`config.mk`:
```
export PLATFORM = ihp-sg13g2
export DESIGN_NAME = ks8_serial_sub
export DESIGN_NICKNAME = d
export VERILOG_FILES = /design/src/rtl/ks8_serial_sub.sv
export SDC_FILE = /design/constraint.sdc
export NUM_CORES = 1
export LEC_CHECK = 0
export BUFFER_PORTS_ARGS = -buffer_cell sg13g2_buf_4
export CAP_MARGIN = 20
export CORE_MARGIN = 25
export CORE_UTILIZATION = 28
export CTS_CLUSTER_SIZE = 4
export DETAILED_ROUTE_END_ITERATION = 10
export SYNTH_ARGS = -nofsm -noshare
export SYNTH_HDL_FRONTEND = slang
export SYNTH_SLANG_ARGS = --single-unit
```
`constraint.sdc`:
```
create_clock -name clk -period 1.9 [get_ports clk]
set_input_delay 0.095 -clock clk [delete_from_list [all_inputs] [get_ports clk]]
set_output_delay 0.095 -clock clk [all_outputs]
set_load 0.03 [all_outputs]
```
`src/rtl/ks8_serial_sub.sv`:
```
// Multi-cycle WIDTH-bit subtractor: one 8-bit Kogge-Stone slice per cycle, LSB slice first.
// Define KS8_SUB_SIGNED_OVF_EN to add the registered signed-overflow output 'ovf'.
module ks8_serial_sub #(
  parameter int WIDTH = 32
) (
  input  logic             clk,
  input  logic             rst_n,
  input  logic             in_valid,
  output logic             in_ready,
  input  logic [WIDTH-1:0] a,
  input  logic [WIDTH-1:0] b,
  output logic             out_valid,
  input  logic             out_ready,
  output logic [WIDTH-1:0] diff,
  output logic             borrow
`ifdef KS8_SUB_SIGNED_OVF_EN
  ,
  output logic             ovf
`endif
);

  localparam int NSLICE = WIDTH / 8;
  localparam int CW = (NSLICE > 1) ? $clog2(NSLICE) : 1;
  localparam logic [CW-1:0] LAST = CW'(NSLICE - 1);

  typedef enum logic [1:0] {IDLE, RUN, DONE} state_t;

  state_t          state, state_next;
  logic [CW-1:0]   cnt;
  logic            carry;
  logic [WIDTH-1:0] a_q, b_q, diff_q;
  logic            borrow_q;
  logic [CW+2:0]   shamt;
  logic [7:0]      a_sl, b_sl, sum_sl;
  logic            c_out;
`ifdef KS8_SUB_SIGNED_OVF_EN
  logic            ovf_q;
`endif

  // 8-bit Kogge-Stone adder: log2(8)=3 prefix levels, carry-in folded in after the tree.
  function automatic logic [8:0] ks8_add(input logic [7:0] x, input logic [7:0] y,
                                         input logic cin);
    logic [7:0] p, gk, pk, gn, pn, c;
    p  = x ^ y;
    gk = x & y;
    pk = p;
    for (int d = 1; d < 8; d = d * 2) begin
      gn = gk;
      pn = pk;
      for (int i = d; i < 8; i++) begin
        gn[i] = gk[i] | (pk[i] & gk[i-d]);
        pn[i] = pk[i] & pk[i-d];
      end
      gk = gn;
      pk = pn;
    end
    c[0] = cin;
    for (int i = 1; i < 8; i++) begin
      c[i] = gk[i-1] | (pk[i-1] & cin);
    end
    return {gk[7] | (pk[7] & cin), p ^ c};
  endfunction

  assign shamt = {cnt, 3'b000};
  assign a_sl  = 8'(a_q >> shamt);
  assign b_sl  = 8'(b_q >> shamt);
  assign {c_out, sum_sl} = ks8_add(a_sl, ~b_sl, carry);

  always_ff @(posedge clk or negedge rst_n) begin
    if (!rst_n) state <= IDLE;
    else        state <= state_next;
  end

  always_comb begin
    state_next = state;
    in_ready   = 1'b0;
    out_valid  = 1'b0;
    case (state)
      IDLE: begin
        in_ready = 1'b1;
        if (in_valid) state_next = RUN;
      end
      RUN: begin
        if (cnt == LAST) state_next = DONE;
      end
      DONE: begin
        out_valid = 1'b1;
        if (out_ready) state_next = IDLE;
      end
      default: state_next = IDLE;
    endcase
  end

  // The counter parks on the last slice so it never wraps within an operation.
  always_ff @(posedge clk or negedge rst_n) begin
    if (!rst_n) begin
      a_q      <= '0;
      b_q      <= '0;
      diff_q   <= '0;
      cnt      <= '0;
      carry    <= 1'b1;
      borrow_q <= 1'b0;
`ifdef KS8_SUB_SIGNED_OVF_EN
      ovf_q    <= 1'b0;
`endif
    end else begin
      case (state)
        IDLE: begin
          if (in_valid) begin
            a_q    <= a;
            b_q    <= b;
            cnt    <= '0;
            carry  <= 1'b1;
            diff_q <= '0;
          end
        end
        RUN: begin
          diff_q <= diff_q | (WIDTH'(sum_sl) << shamt);
          carry  <= c_out;
          if (cnt == LAST) begin
            borrow_q <= ~c_out;
`ifdef KS8_SUB_SIGNED_OVF_EN
            ovf_q    <= (a_q[WIDTH-1] ^ b_q[WIDTH-1]) & (a_q[WIDTH-1] ^ sum_sl[7]);
`endif
          end else begin
            cnt <= cnt + 1'b1;
          end
        end
        default: ;
      endcase
    end
  end

  assign diff   = diff_q;
  assign borrow = borrow_q;
`ifdef KS8_SUB_SIGNED_OVF_EN
  assign ovf    = ovf_q;
`endif

endmodule

```
`ihp-sg13g2_excerpts/config.mk`:
```
# Excerpt of ihp-sg13g2/config.mk
# The design's config.mk overrides what is set with ?=.
export DONT_USE_CELLS += \
sg13g2_lgcp_1 \
sg13g2_sighold \
sg13g2_slgcp_1 \
sg13g2_dfrbp_2
export IO_PLACER_V ?= Metal2
export IO_PLACER_H ?= Metal3
export MIN_ROUTING_LAYER    ?= Metal2
export MAX_ROUTING_LAYER    ?= Metal5
```
`ihp-sg13g2_excerpts/tech.lef`:
```
# Excerpt of ihp-sg13g2/lef/sg13g2_tech.lef
LAYER Metal2
  TYPE ROUTING ;
  DIRECTION VERTICAL ;
  PITCH 0.48 ;
  WIDTH 0.20 ;
END Metal2
LAYER Metal3
  TYPE ROUTING ;
  DIRECTION HORIZONTAL ;
  PITCH 0.42 ;
  WIDTH 0.20 ;
END Metal3
LAYER Metal4
  TYPE ROUTING ;
  DIRECTION VERTICAL ;
  PITCH 0.48 ;
  WIDTH 0.20 ;
END Metal4
LAYER Metal5
  TYPE ROUTING ;
  DIRECTION HORIZONTAL ;
  PITCH 0.42 ;
  WIDTH 0.20 ;
END Metal5
# Excerpt of ihp-sg13g2/lef/sg13g2_stdcell.lef
SITE CoreSite
  CLASS CORE ;
  SIZE 0.48 BY 3.78 ;
END CoreSite
```
`ihp-sg13g2_excerpts/setRC.tcl`:
```
# Excerpt of ihp-sg13g2/setRC.tcl
# Resistance in kohm and capacitance in pF, per um of wire. Final timing uses extracted values instead.
set_layer_rc -layer Metal2 -resistance 2.53519E-03 -capacitance 1.69121E-04
set_layer_rc -layer Metal3 -resistance 1.54329E-03 -capacitance 1.82832E-04
set_layer_rc -layer Metal4 -resistance 6.31424E-04 -capacitance 1.66454E-04
set_layer_rc -layer Metal5 -resistance 6.84051E-04 -capacitance 8.57431E-05
set_wire_rc -signal -resistance 2.07259E-03 -capacitance 1.73072E-04
set_wire_rc -clock -resistance 2.48603E-03 -capacitance 1.44812E-04
```
`ihp-sg13g2_excerpts/cells.lib`:
```
/* Excerpt of the cell library that the flow read, with its values unchanged. It holds, for a
   selection of cell families, the type with the most total area after synthesis (run 1). It also
   covers part of the worst setup path after synthesis (run 1). Delay tables are given for some arcs
   of that path, cut to the rows and columns near its slews and loads. Where several tables fit an
   arc's edges, the slowest sets its delay; tables that set no delay on this path are left out.
   Everything else is left out. */
/* ihp-sg13g2/lib/sg13g2_stdcell_typ_1p20V_25C.lib */
library (sg13g2_stdcell_typ_1p20V_25C) {
  delay_model : table_lookup;
  capacitive_load_unit (1,pf);
  leakage_power_unit : "1pW";
  time_unit : "1ns";
  voltage_unit : "1V";
  input_threshold_pct_fall : 50;
  input_threshold_pct_rise : 50;
  nom_temperature : 25;
  nom_voltage : 1.2;
  output_threshold_pct_fall : 50;
  output_threshold_pct_rise : 50;
  slew_lower_threshold_pct_fall : 20;
  slew_lower_threshold_pct_rise : 20;
  slew_upper_threshold_pct_fall : 80;
  slew_upper_threshold_pct_rise : 80;
  operating_conditions (sg13g2_stdcell_typ_1p20V_25C) {
    process : 1;
    temperature : 25;
    voltage : 1.2;
  }
  lu_table_template (TIMING_DELAY_7x7ds1) {
    variable_1 : input_net_transition;
    variable_2 : total_output_net_capacitance;
  }
  cell (sg13g2_a221oi_1) {
    area : 14.5152;
    pin (Y) {
      direction : "output";
      function : "!((A1*A2)+(B1*B2)+C1)";
      timing () {
        related_pin : "A1";
        timing_sense : negative_unate;
        timing_type : combinational;
        when : "(A2 * B1 * !B2 * !C1)";
        cell_rise (TIMING_DELAY_7x7ds1) {
          index_1 ("0.0186, 0.0966, 0.174, 0.3294");
          index_2 ("0.001, 0.0234, 0.039");
          values ( \
            "0.10679, 0.30735, 0.444921", \
            "0.135137, 0.3378, 0.475713", \
            "0.154811, 0.360753, 0.498959", \
            "0.183059, 0.401952, 0.541986" \
          );
        }
      }
    }
    pin (A1) {
      direction : "input";
      capacitance : 0.00296655;
    }
    pin (A2) {
      direction : "input";
      capacitance : 0.00300247;
    }
    pin (B1) {
      direction : "input";
      capacitance : 0.00292453;
    }
    pin (B2) {
      direction : "input";
      capacitance : 0.00302059;
    }
    pin (C1) {
      direction : "input";
      capacitance : 0.0028559;
    }
  }
  cell (sg13g2_buf_16) {
    area : 45.36;
    pin (X) {
      direction : "output";
      function : "A";
      timing () {
        related_pin : "A";
        timing_sense : positive_unate;
        timing_type : combinational;
        cell_rise (TIMING_DELAY_7x7ds1) {
          index_1 ("0.0186, 0.0966");
          index_2 ("0.001, 0.3744");
          values ( \
            "0.0559696, 0.129942", \
            "0.09361, 0.168776" \
          );
        }
      }
    }
    pin (A) {
      direction : "input";
      capacitance : 0.0170499;
    }
  }
  cell (sg13g2_buf_4) {
    area : 14.5152;
    pin (X) {
      direction : "output";
      function : "A";
      timing () {
        related_pin : "A";
        timing_sense : positive_unate;
        timing_type : combinational;
        cell_rise (TIMING_DELAY_7x7ds1) {
          index_1 ("0.0186, 0.0966, 0.174, 0.3294");
          index_2 ("0.001, 0.0936");
          values ( \
            "0.0708627, 0.146472", \
            "0.112562, 0.189354", \
            "0.142069, 0.221334", \
            "0.186016, 0.270647" \
          );
        }
      }
    }
    pin (A) {
      direction : "input";
      capacitance : 0.00370215;
    }
  }
  cell (sg13g2_dfrbpq_1) {
    area : 48.9888;
    cell_leakage_power : 510.516;
    pin (Q) {
      direction : "output";
      function : "IQ";
      timing () {
        related_pin : "CLK";
        timing_sense : non_unate;
        timing_type : rising_edge;
        cell_rise (TIMING_DELAY_7x7ds1) {
          index_1 ("0.0186, 0.0966, 0.174");
          index_2 ("0.001, 0.0234");
          values ( \
            "0.156312, 0.221556", \
            "0.193883, 0.259702", \
            "0.219552, 0.28525" \
          );
        }
      }
    }
    pin (CLK) {
      direction : "input";
      capacitance : 0.00276968;
    }
    pin (D) {
      direction : "input";
      capacitance : 0.00141962;
    }
    pin (RESET_B) {
      direction : "input";
      capacitance : 0.00508666;
    }
    ff (IQ,IQN) {
      clear : "RESET_B'";
      clocked_on : "CLK";
      next_state : "D";
    }
  }
  cell (sg13g2_mux2_1) {
    area : 18.144;
    cell_leakage_power : 246.339;
    pin (X) {
      direction : "output";
      function : "(!S*A0)+(S*A1)";
    }
    pin (A0) {
      direction : "input";
      capacitance : 0.00278055;
    }
    pin (A1) {
      direction : "input";
      capacitance : 0.00288461;
    }
    pin (S) {
      direction : "input";
      capacitance : 0.00505031;
    }
  }
  cell (sg13g2_mux4_1) {
    area : 38.1024;
    pin (X) {
      direction : "output";
      function : "(A0*(!S0*!S1))+(A1*(S0*!S1))+(A2*(!S0*S1))+(A3*(S0*S1))";
      timing () {
        related_pin : "S0";
        timing_sense : negative_unate;
        timing_type : combinational;
        when : "(A2 * !A3 * S1)";
        cell_fall (TIMING_DELAY_7x7ds1) {
          index_1 ("0.0186, 0.0966");
          index_2 ("0.001, 0.0234");
          values ( \
            "0.194835, 0.275779", \
            "0.234428, 0.315231" \
          );
        }
      }
    }
    pin (A0) {
      direction : "input";
      capacitance : 0.0027824;
    }
    pin (A1) {
      direction : "input";
      capacitance : 0.00275974;
    }
    pin (A2) {
      direction : "input";
      capacitance : 0.00278105;
    }
    pin (A3) {
      direction : "input";
      capacitance : 0.00284281;
    }
    pin (S0) {
      direction : "input";
      capacitance : 0.00824878;
    }
    pin (S1) {
      direction : "input";
      capacitance : 0.00501805;
    }
  }
  cell (sg13g2_nand2_1) {
    area : 7.2576;
    cell_leakage_power : 81.2456;
    pin (Y) {
      direction : "output";
      function : "!(A*B)";
    }
    pin (A) {
      direction : "input";
      capacitance : 0.00288593;
    }
    pin (B) {
      direction : "input";
      capacitance : 0.00297812;
    }
  }
  cell (sg13g2_nand4_1) {
    area : 10.8864;
    pin (Y) {
      direction : "output";
      function : "!(A*B*C*D)";
      timing () {
        related_pin : "A";
        timing_sense : negative_unate;
        timing_type : combinational;
        cell_fall (TIMING_DELAY_7x7ds1) {
          index_1 ("0.0186, 0.0966");
          index_2 ("0.001, 0.0234");
          values ( \
            "0.0571422, 0.23621", \
            "0.0832838, 0.269501" \
          );
        }
      }
    }
    pin (A) {
      direction : "input";
      capacitance : 0.00287103;
    }
    pin (B) {
      direction : "input";
      capacitance : 0.00301034;
    }
    pin (C) {
      direction : "input";
      capacitance : 0.00302907;
    }
    pin (D) {
      direction : "input";
      capacitance : 0.00299934;
    }
  }
  cell (sg13g2_o21ai_1) {
    area : 9.072;
    cell_leakage_power : 126.64;
    pin (Y) {
      direction : "output";
      function : "!((A1+A2)*B1)";
      timing () {
        related_pin : "A1";
        timing_sense : negative_unate;
        timing_type : combinational;
        cell_rise (TIMING_DELAY_7x7ds1) {
          index_1 ("0.0186, 0.0966, 0.174");
          index_2 ("0.001, 0.0234, 0.039");
          values ( \
            "0.0668415, 0.223627, 0.330984", \
            "0.0953483, 0.256032, 0.363672", \
            "0.113884, 0.283765, 0.391799" \
          );
        }
      }
    }
    pin (A1) {
      direction : "input";
      capacitance : 0.00337155;
    }
    pin (A2) {
      direction : "input";
      capacitance : 0.0033406;
    }
    pin (B1) {
      direction : "input";
      capacitance : 0.00320963;
    }
  }
}
```
Yosys cells after proc, flatten, opt, wreduce, memory -nomap -nowiden
Index checks and enable logic that the tools add are counted.

$add $sub $neg: 1. Multipliers: 0. Divide/modulo/power cells: 0. Order comparisons: 0. Equality and inequality tests: 7. Shift operators: 3. Muxes and demuxes: 13. Bitwise gates (word level): 73. Reduce and logical (&&, ||, !) cells: 7.

Operators with widths (count): 32-bit case mux with 2 select lines (1); 32-bit by 5-bit right shift with 8-bit output (2); 1-bit bitwise AND (42); 32-bit 2-to-1 mux (1); 32-bit bitwise OR (1); 8-bit by 5-bit << shifter with 32-bit output (1); 1-bit bitwise OR (25); 8-bit bitwise XOR (2); 2-bit 2-to-1 mux (5); 8-bit bitwise AND (1); 2-bit != test (second input constant) (4); 8-bit NOT (1); 2-bit case mux with 3 select lines (1); 2-bit AND reduction (3); 3-bit AND reduction (2); 2-bit == test (second input constant) (2); 2-bit case mux with 2 select lines (1); 1-bit 2-to-1 mux (3); 2-bit by 1-bit adder with 2-bit output (second input constant) (1); 2-bit by 1-bit == test with 1-bit output (second input constant) (1); 2-bit logical NOT (1); 1-bit case mux with 2 select lines (1); 2-bit nonzero test (1); 1-bit NOT (1).

Bits in registers: 102. Latch bits: 0. RAM bits: 0. ROM bits: 0. Input bits: 68. Output and inout port bits: 35. Logic and storage cells: 111. Memories kept: 0.

Depth between registers and ports, before layout
Gate-level depths: netlist (run 1).

Depth in word-level cells: 13. Mapped depth: 10. Gate-level depth less buffers: 6.

Worst setup path after synthesis (run 1)
Ideal clock, no wire load.

Path kind: reg2reg. Start: register cnt[0]. End: register diff_q[22], in the netlist diff[22]. Setup time: 0.129 ns. Arrival time: 1.407 ns. Required time: 1.771 ns. Path slack: 0.364 ns. Cell stages (with the launch flop): 10. Period minus slack after synthesis: 1.536 ns. Path through: dfrbpq_1 > buf_16 > buf_16 > mux4_1 > nand2b_2 > nand4_1 > a221oi_1 > buf_4 > mux2_2 > o21ai_1.

Word-level cells in the longest chain between the ends: 13. Elaborated cells between the ends (all ways): 26.

RTL lines: start, declared (RTL line 29) `logic [CW-1:0] cnt;`; start signal, assigned (RTL line 126) `cnt <= cnt + 1'b1;`; 32-bit by 5-bit right shift with 8-bit output (RTL line 66) `assign b_sl = 8'(b_q >> shamt);`; 8-bit NOT (RTL line 67) `assign {c_out, sum_sl} = ks8_add(a_sl, ~b_sl, carry);`; 8-bit bitwise XOR or 8-bit bitwise AND (tied branches) (RTL line 44, 45); 1-bit bitwise AND (RTL line 51) `gn[i] = gk[i] | (pk[i] & gk[i-d]);`; 1-bit bitwise OR (RTL line 51); 1-bit bitwise AND (RTL line 51); 1-bit bitwise OR (2 in a row) (RTL line 51); 1-bit bitwise OR (RTL line 59) `c[i] = gk[i-1] | (pk[i-1] & cin);`; 8-bit bitwise XOR (RTL line 61) `return {gk[7] | (pk[7] & cin), p ^ c};`; 8-bit by 5-bit << shifter with 32-bit output (*) (RTL line 118) `diff_q <= diff_q | (WIDTH'(sum_sl) << shamt);`; 32-bit bitwise OR (*) (RTL line 118); 32-bit case mux with 2 select lines (*) (RTL line 107) `case (state)`; end signal, assigned (RTL line 118); end, declared (RTL line 31) `logic [WIDTH-1:0] a_q, b_q, diff_q;`.

Mark *: on every way between the ends. The rest lies on a longest branch, timed or not. A chain may end at the register's enable or synchronous reset.

Worst setup path in the final report (run 1)
Start: register cnt[0]. End: register diff_q[6], in the netlist diff[6].

Same word-level chain as after synthesis.

Use of the excerpt's cells after synthesis (run 1)
Instances and area: dfrbpq_1 (count 102, area of all instances 4996.9 um2); mux2_1 (count 65, area of all instances 1179.4 um2); mux4_1 (count 16, area of all instances 609.6 um2); o21ai_1 (count 45, area of all instances 408.2 um2); nand2_1 (count 43, area of all instances 312.1 um2); a221oi_1 (count 10, area of all instances 145.2 um2); buf_16 (count 2, area of all instances 90.7 um2); buf_4 (count 3, area of all instances 43.5 um2); nand4_1 (count 1, area of all instances 10.9 um2); other types (25) (count 167, area of all instances 1582.1 um2); total (count 454, area of all instances 9378.6 um2).

Cell delays on the worst setup path before layout (run 1)
Ideal clock, no wire load.

Path kind: reg2reg. Clock arrival at the launching flip-flop: 0.0000 ns.

Arcs: dfrbpq_1 (pins CLK -> Q, edge in and out rise -> rise, input slew 0.0000 ns, fanout 1, output load 0.0173 pF, cell delay 0.1948 ns); buf_16 (pins A -> X, edge in and out rise -> rise, input slew 0.0798 ns, fanout 7, output load 0.0763 pF, cell delay 0.1006 ns); buf_16 (pins A -> X, edge in and out rise -> rise, input slew 0.0353 ns, fanout 10, output load 0.0923 pF, cell delay 0.0822 ns); mux4_1 (pins S0 -> X, edge in and out rise -> fall, input slew 0.0373 ns, fanout 2, output load 0.0084 pF, cell delay 0.2310 ns); nand2b_2 (pins B -> Y, edge in and out fall -> rise, input slew 0.0549 ns, fanout 2, output load 0.0054 pF, cell delay 0.0364 ns); nand4_1 (pins A -> Y, edge in and out rise -> fall, input slew 0.0300 ns, fanout 3, output load 0.0118 pF, cell delay 0.1481 ns); a221oi_1 (pins A1 -> Y, edge in and out fall -> rise, input slew 0.1646 ns, fanout 1, output load 0.0039 pF, cell delay 0.1787 ns); buf_4 (pins A -> X, edge in and out rise -> rise, input slew 0.1195 ns, fanout 10, output load 0.0410 pF, cell delay 0.1548 ns); mux2_2 (pins S -> X, edge in and out rise -> fall, input slew 0.0603 ns, fanout 4, output load 0.0131 pF, cell delay 0.1986 ns); o21ai_1 (pins A1 -> Y, edge in and out fall -> rise, input slew 0.0517 ns, fanout 1, output load 0.0014 pF, cell delay 0.0818 ns).

Arrival time: 1.4070 ns. Required time: 1.7712 ns. Path slack: 0.3642 ns.

==> flow_metrics.py, run 1 <==
metrics = {
    "sta": {
        "fmax_mhz": 580,
        "slew_headroom_pct": 84.6,
        "drv_slew": 0,
        "setup_ws_ns": 0.174,
        "finalSetupTns_ns": 0,
        "worst_pin_slew_ns": 0.387,
        "rsz0062_at_grt": "no",
        "post-route-period-util_pct": 90.8,
        "finClkSkew_ns": 0.0119,
        "drv_fanout": 1,
        "setup_viol": 0,
        "period_minus_slack_ns": 1.73,
        "finalHoldViolCount": 0,
    },
    "worst_setup_path": {
        "required_ns": 2.06,
        "cp_max_fo": 7,
        "path_delay_family": "multiplexers",
        "criticalPathCategory": "flop to flop",
        "cpMaxStageDelayCell": "mux4_1",
        "crit_top_cell": "buf_2",
        "slowest_delay_ns": 0.24,
        "critPathLaunchType": "flop",
        "path_cells": "buf_2 > mux4_1 > nor2b_1 > nor3_1 > a221oi_1 > buf_1 > buf_2 > mux2_2 > o21ai_1",
        "crit_buf_inv": 3,
        "worstPathArrival_ns": 1.89,
        "endpoint_kind": "flop",
    },
    "flow_run": {
        "max_cap_viol_count": 0,
    },
    "cts": {
        "clk_latency_ns": 0.30,
        "cts_sinks": 102,
        "root_buffer": "buf_8",
        "path_clk_slew_ns": 0.03,
        "cts_made_buffers": 17,
        "htreeDepth": 4,
        "cts_tree": "built",
        "cts_buffer_depth": 2,
    },
    "place": {
        "gp_congestion": 0.537,
        "port-buffer-count": 102,
        "dp_slack_ns": -0.0350,
        "hpwl_um": 16900,
        "placed_cells": 586,
    },
    "global_routing": {
        "grt_pass1_vias": 4454,
        "gr-total-overflow": 0,
        "grt_max_degree": 17,
        "grt_pass1_wl_um": 32200,
        "grt_usage_pct": 5.18,
        "antenna_found_initial": 0,
    },
    "synthesis": {
        "synth_area_mm2": 0.00938,
        "avgSynthCellArea_um2": 20.7,
        "yosys_warnings": 1,
        "synth_cells": 454,
        "synth.yosys.seq_area_share_pct": 53.3,
        "synth_fp_nets": 522,
        "ys_types": 34,
        "yosys_register_bits": 102,
    },
    "routing": {
        "antenna_left": 0,
        "drc": 0,
        "avgRoutedWirePerCell_um": 31.0,
        "drtIter0Drc": 233,
        "routed_wl_um": 21100,
        "vias": 4212,
        "drt_pre_antenna_iters": 4,
        "viasPerCell": 6.18,
    },
    "floorplan": {
        "die_w_um": 233,
        "row_count": 48,
        "n_tap_cell": 0,
        "die_area_mm2": 0.0543,
        "start_util_pct": 28.3,
        "core_mm2": 0.0331,
        "chipHeight_um": 233,
        "ios": 103,
    },
    "status": {
        "status": "finished with violations",
        "violations": "max-fanout violations",
    },
    "cells_and_area": {
        "regArea_mm2": 0.00500,
        "final_layout_size_suffix_gt1_share_pct": 19.5,
        "n_antenna_cell": 0,
        "fill_cells": 1990,
        "area_growth_pct": 37.2,
        "final_cells": 682,
        "fin_nets": 742,
        "multiInputGateArea_mm2": 0.00397,
    },
    "min_path": {
        "hold_path_class": "input port to flop",
    },
}
-- worst register-to-register path: stages (launching register included) --
cell,delay (ns)
dfrbpq_2,0.22
buf_2,0.13
mux4_1,0.24
nor2b_1,0.16
nor3_1,0.06
a221oi_1,0.19
buf_1,0.15
buf_2,0.14
mux2_2,0.22
o21ai_1,0.10
-- sequential cells by signal, indices dropped and copies added (netlist names) --
name    count
cnt         2
state       2
diff       32
b_q        32
carry       1
borrow      1
a_q        32
-- through the flow --
step | hold slack, ns | utilization (%) | cell area, um^2
after floorplan | 0.192 | - | 9380
final | 0.0205 | 38.9 | 12900
after global routing | 0.00427 | 38.9 | 12900
after detailed placement | 0.281 | 33.2 | 11000
after CTS | 0.00290 | 38.8 | 12900
after global placement | 0.279 | 33.2 | 11000
-- area by class of cell --
class                   instances  area share [%]
clock buffers                  17            5.82
multi-input cells             311            30.8
clock inverters                10           0.423
repair buffers                235            23.8
inverters                       7           0.296
flip-flops and latches        102            38.8
-- cell usage after synthesis (all sizes together) --
cell type    n  share of area [%]
nor2b        9               0.87
nand3b       3               0.41
and3         5               0.68
and2         6               0.58
dfrbpq     102                 53
nand2       43                3.3
buf         34                4.0
nor4         3               0.35
or3          4               0.54
a22oi        2               0.23
a21oi        3               0.35
nand3       32                3.1
mux2        66                 13
a221oi      10                1.5
or4          1               0.15
nand2b      13                1.3
xnor2        4               0.62
a21o         6               0.81
nor2        19                1.5
nor3        14                1.4
and4         2               0.31
o21ai       45                4.4
nand4        1               0.12
or2          1              0.097
mux4        16                6.5
xor2         3               0.46
inv          7               0.41
-- cell families after synthesis --
kind of cell    after synthesis  share of synthesized area, %
simple gates                156                          14.7
compound gates               66                          7.29
buf+inv                      41                          4.39
mux                          82                          19.3
xor+xnor                      7                          1.08
flops                       102                          53.3
-- cell usage in the layout, fill, tap and decap left out, types with 3 or more instances in the layout --
| cell type | n |
|---|---|
| nand2_1 | 43 |
| nor4_1 | 3 |
| o21ai_1 | 45 |
| nor2_1 | 19 |
| inv_1 | 17 |
| buf_16 | 16 |
| buf_1 | 59 |
| or3_1 | 4 |
| a221oi_1 | 10 |
| buf_4 | 102 |
| and3_1 | 5 |
| nor2b_1 | 9 |
| dlygate4sd3_1 | 64 |
| nand3_1 | 32 |
| mux2_1 | 65 |
| mux4_1 | 16 |
| buf_2 | 9 |
| nand3b_1 | 3 |
| xor2_1 | 3 |
| a21o_1 | 6 |
| and2_1 | 6 |
| xnor2_1 | 4 |
| nand2b_1 | 12 |
| nor3_1 | 14 |
| dfrbpq_1 | 101 |
-- routing by layer --
layer / vias to the layer above / global-route usage (%) / routed length (um)
Metal1: 2178 / - / -
Metal4: 0 / 0 / 740
Metal3: 107 / 8.67 / 9800
Metal2: 1927 / 12.4 / 10600
Metal5: - / 0 / 0
-- worst paths after layout --
path | depth (start not counted) | start | endpoint | slack (ns)
worst max-delay path | 9 | cnt[0]$_DFFE_PN0P_ | diff[6]$_DFFE_PN0P_ | 0.17
worst min-delay path | 2 | b[13] | b_q[13]$_DFFE_PN0P_ | 0.02
worst max register to register | 9 | cnt[0]$_DFFE_PN0P_ | diff[6]$_DFFE_PN0P_ | 0.17
worst min register to register | 2 | diff[14]$_DFFE_PN0P_ | diff[14]$_DFFE_PN0P_ | 0.29
max in group asynchronous | 4 | rst_n | b_q[15]$_DFFE_PN0P_ | 1.18
min in group asynchronous | 1 | rst_n | a_q[8]$_DFFE_PN0P_ | 0.03
-- timing repair --
item / in CTS / in global routing
hold buffers: 64 / 0
endpoints found under the hold margin: 64 / 0
setup buffers: 3 / 2
resized for setup: 1 / 1
endpoints found under the setup margin: 7 / 7
pin swaps: 1 / 0
Power of run 1 is not shown: default switching activity piles up to over one toggle a cycle in this logic, so the estimate is an artifact.
==> run 2, diff against run 1 <==
--- a/config.mk
+++ b/config.mk
@@ -8,9 +8,10 @@
 export BUFFER_PORTS_ARGS = -buffer_cell sg13g2_buf_4
 export CAP_MARGIN = 20
 export CORE_MARGIN = 25
-export CORE_UTILIZATION = 28
-export CTS_CLUSTER_SIZE = 4
+export CORE_UTILIZATION = 55
+export CTS_CLUSTER_SIZE = 8
 export DETAILED_ROUTE_END_ITERATION = 10
+export PLACE_DENSITY = 0.81
 export SYNTH_ARGS = -nofsm -noshare
 export SYNTH_HDL_FRONTEND = slang
 export SYNTH_SLANG_ARGS = --single-unit
==> flow_metrics.py, run 2 (synthesis gave the netlist of run 1 again) <==
metrics = {
    "status": {
        "status": "finished with violations",
        "violations": "max-fanout violations",
    },
    "cells_and_area": {
        "regArea_mm2": 0.00500,
        "multiInputGateArea_mm2": 0.00397,
        "n_antenna_cell": 0,
        "final_layout_size_suffix_gt1_share_pct": 19.0,
        "area_growth_pct": 33.2,
        "mostFrequentLayoutCells": "104 x buf_4, 102 x dfrbpq_1, 66 x dlygate4sd3_1",
        "fill_cells": 616,
        "final_common_cell": "buf_4",
        "fin_nets": 739,
    },
    "routing": {
        "drt-metal2-wl_um": 11600,
        "antenna_left": 0,
        "avgRoutedWirePerCell_um": 32.1,
        "drc": 0,
        "drtIter0Drc": 272,
        "wl_metal3_um": 9220,
        "viasPerCell": 6.46,
        "drt_pre_antenna_iters": 5,
        "top_layer": "Metal4",
        "dr_wl_metal4_um": 1030,
        "routed_wl_um": 21800,
        "vias": 4384,
    },
    "worst_setup_path": {
        "cp_max_fo": 8,
        "path_delay_family": "buffers and inverters",
        "slowest_delay_ns": 0.35,
        "reg2reg_depth": 8,
        "crit_top_cell": "a221oi_1",
        "crit_buf_inv": 2,
        "cpMaxStageDelayCell": "mux4_1",
        "rr_endpoint": "diff[15]$_DFFE_PN0P_",
        "r2r-start": "cnt[0]$_DFFE_PN0P_",
        "worstPathArrival_ns": 2.02,
        "path_cells": "buf_1 > mux4_1 > nand2b_1 > a221oi_1 > buf_2 > and3_1 > a221oi_1 > nand3b_1",
        "endpoint": "diff[15]$_DFFE_PN0P_",
        "rrSetupSlack_ns": 0.1,
        "endpoint_kind": "flop",
        "criticalPathCategory": "flop to flop",
        "path_depth": 8,
        "required_ns": 2.12,
        "crit_start": "cnt[0]$_DFFE_PN0P_",
        "critPathLaunchType": "flop",
    },
    "cts": {
        "clk_latency_ns": 0.34,
        "cts_buffer_depth": 2,
        "cts_sinks": 102,
        "htreeDepth": 4,
        "cts_tree": "built",
        "path_clk_slew_ns": 0.04,
        "cts_made_buffers": 17,
        "root_buffer": "buf_4",
    },
    "flow_run": {
        "max_cap_viol_count": 0,
    },
    "min_path": {
        "hold_path_class": "input port to flop",
        "hold_start": "in_valid",
    },
    "sta": {
        "setup_viol": 0,
        "rsz0062_at_grt": "no",
        "drv_fanout": 1,
        "slew_headroom_pct": 83.5,
        "finalHoldViolCount": 0,
        "finalSetupTns_ns": 0,
        "worst_pin_slew_ns": 0.413,
        "finClkSkew_ns": 0.00584,
        "post-route-period-util_pct": 94.8,
        "period_minus_slack_ns": 1.80,
        "drv_slew": 0,
        "fmax_mhz": 555,
    },
    "floorplan": {
        "start_util_pct": 56.1,
        "core_mm2": 0.0167,
        "n_tap_cell": 0,
        "ios": 103,
        "die_w_um": 181,
        "row_count": 34,
        "chipHeight_um": 181,
        "die_area_mm2": 0.0326,
    },
    "place": {
        "hpwl_um": 15000,
        "gp_congestion": 0.560,
        "port-buffer-count": 102,
    },
    "global_routing": {
        "gr-total-overflow": 0,
        "antenna_found_initial": 0,
        "grt_usage_pct": 8.94,
        "grt_pass1_vias": 4435,
        "grt_max_degree": 17,
        "grt_pass1_wl_um": 33400,
    },
}
run 2: how the worst min path moves through the flow:
stage,to,cells past startpoint
after global routing,carry$_DFFE_PN1P_,4
after detailed placement,diff[12]$_DFFE_PN0P_,2
after global placement,diff[16]$_DFFE_PN0P_,2
after CTS,carry$_DFFE_PN1P_,4
after floorplan,a_q[0]$_DFFE_PN0P_,0
final,carry$_DFFE_PN1P_,4
run 2: cell type report:
class / instances / area share (%)
Clock buffer: 17 / 3.14
Clock inverter: 10 / 0.436
Inverter: 7 / 0.305
Multi-Input combinational cell: 311 / 31.8
Sequential cell: 102 / 40.0
Timing Repair Buffer: 232 / 24.3
run 2: tightest hold or removal path: cells and delay by family:
family | cells | cell delay [ns]
buf+inv | 1 | 0.07
compound gates | 3 | 0.19
run 2: what timing repair did:
item	4_1_cts	5_1_grt
hold endpoints to repair	66	0
resized for setup	0	1
setup endpoints to repair	0	13
setup buffers	0	0
hold buffers	66	0
run 2: metrics by stage:
| step | util [%] | area [um^2] | setup slack, ns | hold slack [ns] | std cells |
|---|---|---|---|---|---|
| 2_1_floorplan | - | 9380 | 0.364 | 0.192 | 454 |
| 3_3_place_gp | 65.6 | 11000 | 0.222 | 0.274 | 586 |
| 3_5_place_dp | 65.6 | 11000 | 0.157 | 0.279 | 586 |
| 4_1_cts | 74.7 | 12500 | 0.0844 | 0.0359 | 679 |
| 5_1_grt | 74.7 | 12500 | 0.00887 | 0.0372 | 679 |
| 6_report | 74.7 | 12500 | 0.0979 | 0.0625 | 679 |
run 2: per-layer routing:
| layer | up-vias | track usage (%) |
|---|---|---|
| Metal3 | 162 | 13.1 |
| Metal5 | - | 0 |
| Metal1 | 2170 | - |
| Metal2 | 2052 | 23.6 |
| Metal4 | 0 | 0.256 |
Power of run 2 is left out for the same reason.
==> run 3, diff against run 2 <==
--- a/config.mk
+++ b/config.mk
@@ -8,10 +8,10 @@
 export BUFFER_PORTS_ARGS = -buffer_cell sg13g2_buf_4
 export CAP_MARGIN = 20
 export CORE_MARGIN = 25
-export CORE_UTILIZATION = 55
+export CORE_UTILIZATION = 51
 export CTS_CLUSTER_SIZE = 8
 export DETAILED_ROUTE_END_ITERATION = 10
-export PLACE_DENSITY = 0.81
+export PLACE_DENSITY = 0.79
 export SYNTH_ARGS = -nofsm -noshare
 export SYNTH_HDL_FRONTEND = slang
 export SYNTH_SLANG_ARGS = --single-unit
==> constraint.sdc (replaced) <==
create_clock -name clk -period 1.6 [get_ports clk]
set_input_delay 0.08 -clock clk [delete_from_list [all_inputs] [get_ports clk]]
set_output_delay 0.08 -clock clk [all_outputs]
set_load 0.03 [all_outputs]
==> flow_metrics.py, run 3 (synthesis gave the netlist of run 1 again) <==
metrics = {
    "worst_setup_path": {
        "criticalPathCategory": "flop to flop",
        "path_cells": "buf_8 > buf_1 > mux4_1 > nor2b_1 > nor3_2 > a221oi_1 > buf_2 > buf_2 > a21o_1 > nand3_1",
        "cp_max_fo": 8,
        "required_ns": 1.81,
        "crit_top_cell": "buf_2",
        "worstPathArrival_ns": 1.78,
        "path_delay_family": "buffers and inverters",
        "cpMaxStageDelayCell": "mux4_1",
        "endpoint_kind": "flop",
        "crit_buf_inv": 4,
        "slowest_delay_ns": 0.25,
        "critPathLaunchType": "flop",
    },
    "cts": {
        "root_buffer": "buf_4",
        "clk_latency_ns": 0.33,
        "htreeDepth": 4,
        "cts_sinks": 102,
        "cts_made_buffers": 17,
        "cts_tree": "built",
        "path_clk_slew_ns": 0.04,
        "cts_buffer_depth": 2,
    },
    "global_routing": {
        "gr-total-overflow": 0,
        "antenna_found_initial": 0,
        "grt_pass1_wl_um": 32200,
        "grt_usage_pct": 8.32,
        "grt_pass1_vias": 4511,
        "grt_max_degree": 17,
    },
    "sta": {
        "finClkSkew_ns": 0.00408,
        "drv_slew": 0,
        "setup_viol": 0,
        "post-route-period-util_pct": 98.6,
        "rsz0062_at_grt": "yes",
        "fmax_mhz": 634,
        "period_minus_slack_ns": 1.58,
        "drv_fanout": 1,
        "finalHoldViolCount": 0,
        "worst_pin_slew_ns": 0.384,
        "slew_headroom_pct": 84.7,
    },
    "cells_and_area": {
        "n_antenna_cell": 0,
        "final_cells": 707,
        "final_common_cell": "buf_4",
        "fill_cells": 725,
        "stdcell_area_mm2": 0.0128,
        "mostFrequentLayoutCells": "105 x buf_4, 101 x dfrbpq_1, 76 x buf_1",
        "area_growth_pct": 36.3,
        "final_layout_size_suffix_gt1_share_pct": 20.2,
        "fin_nets": 767,
    },
    "floorplan": {
        "start_util_pct": 52.6,
        "die_w_um": 186,
        "ios": 103,
        "chipHeight_um": 186,
        "die_area_mm2": 0.0344,
        "row_count": 35,
        "core_mm2": 0.0178,
        "n_tap_cell": 0,
    },
    "status": {
        "status": "finished with violations",
        "violations": "max-fanout violations",
    },
    "place": {
        "hpwl_um": 15200,
        "port-buffer-count": 102,
        "placed_cells": 599,
        "gp_congestion": 0.536,
        "placed_area_mm2": 0.0111,
    },
    "routing": {
        "routed_wl_um": 21500,
        "vias": 4435,
        "avgRoutedWirePerCell_um": 30.4,
        "dr_wl_metal4_um": 659,
        "antenna_left": 0,
        "drtIter0Drc": 327,
        "drt-metal2-wl_um": 11500,
        "viasPerCell": 6.27,
        "drc": 0,
        "drt_pre_antenna_iters": 5,
        "wl_metal3_um": 9280,
    },
    "flow_run": {
        "max_cap_viol_count": 0,
    },
    "min_path": {
        "hold_path_class": "input port to flop",
    },
}
run 3: cell types whose count changed in the layout (fill, tap and decap cells not counted), sizes merged:
cell,change
buf,+29
dlygate4sd3,-1
run 3: final timing paths:
path                            slack [ns]  cells after the start                    to            startpoint
worst max-delay path                  0.02                     10  diff[13]$_DFFE_PN0P_    cnt[0]$_DFFE_PN0P_
worst min-delay path                  0.06                      4     carry$_DFFE_PN1P_              in_valid
worst max register to register        0.02                     10  diff[13]$_DFFE_PN0P_    cnt[0]$_DFFE_PN0P_
worst min register to register        0.29                      2  diff[10]$_DFFE_PN0P_  diff[10]$_DFFE_PN0P_
max in group asynchronous             1.05                      4   a_q[23]$_DFFE_PN0P_                 rst_n
min in group asynchronous             0.11                      2   a_q[16]$_DFFE_PN0P_                 rst_n
run 3: per-layer routing:
| layer | GRT usage, % | up-vias | share of wire, % |
|---|---|---|---|
| Metal2 | 21.3 | 2066 | 54 |
| Metal3 | 12.9 | 132 | 43 |
| Metal1 | - | 2235 | - |
| Metal4 | 0.0263 | 2 | 3.1 |
| Metal5 | 0 | - | 0.088 |
run 3: area by class of cell:
type                       instances  area (um^2)  share of cell area (%)
clock buffer                      17          392                    3.07
multi-input combinational        311         3980                    31.2
sequential                       102         5000                    39.1
inverter                           7         38.1                   0.298
timing repair buffer             260         3320                    25.9
clock inverter                    10         54.4                   0.426
run 3: through the flow:
stage                     setup slack [ns]  setup TNS, ns  util, %  hold slack, ns
after global placement              0.0636              0     62.3           0.275
after floorplan                     0.0642              0        -           0.177
after CTS                          0.00257              0     70.9          0.0425
final                               0.0230              0     71.6          0.0575
after global routing               -0.0642         -0.842     71.6          0.0380
after detailed placement           -0.0471         -0.267     62.3           0.275
run 3: worst reg2reg max path, delay by kind of cell (launching register included):
family,cells,stage delay (ns)
AO/OA/AOI/OAI,2,0.26
AND/OR/NAND/NOR,3,0.23
flip-flops,1,0.20
buffers and inverters,4,0.51
multiplexers,1,0.25
run 3: what timing repair did:
item / 4_1_cts / 5_1_grt
setup endpoints to repair: 13 / 18
hold buffers: 65 / 0
setup buffers: 3 / 13
pin swaps: 3 / 23
resized for setup: 3 / 6
endpoints found under the hold margin: 65 / 0
Power of run 3 is left out for the same reason.
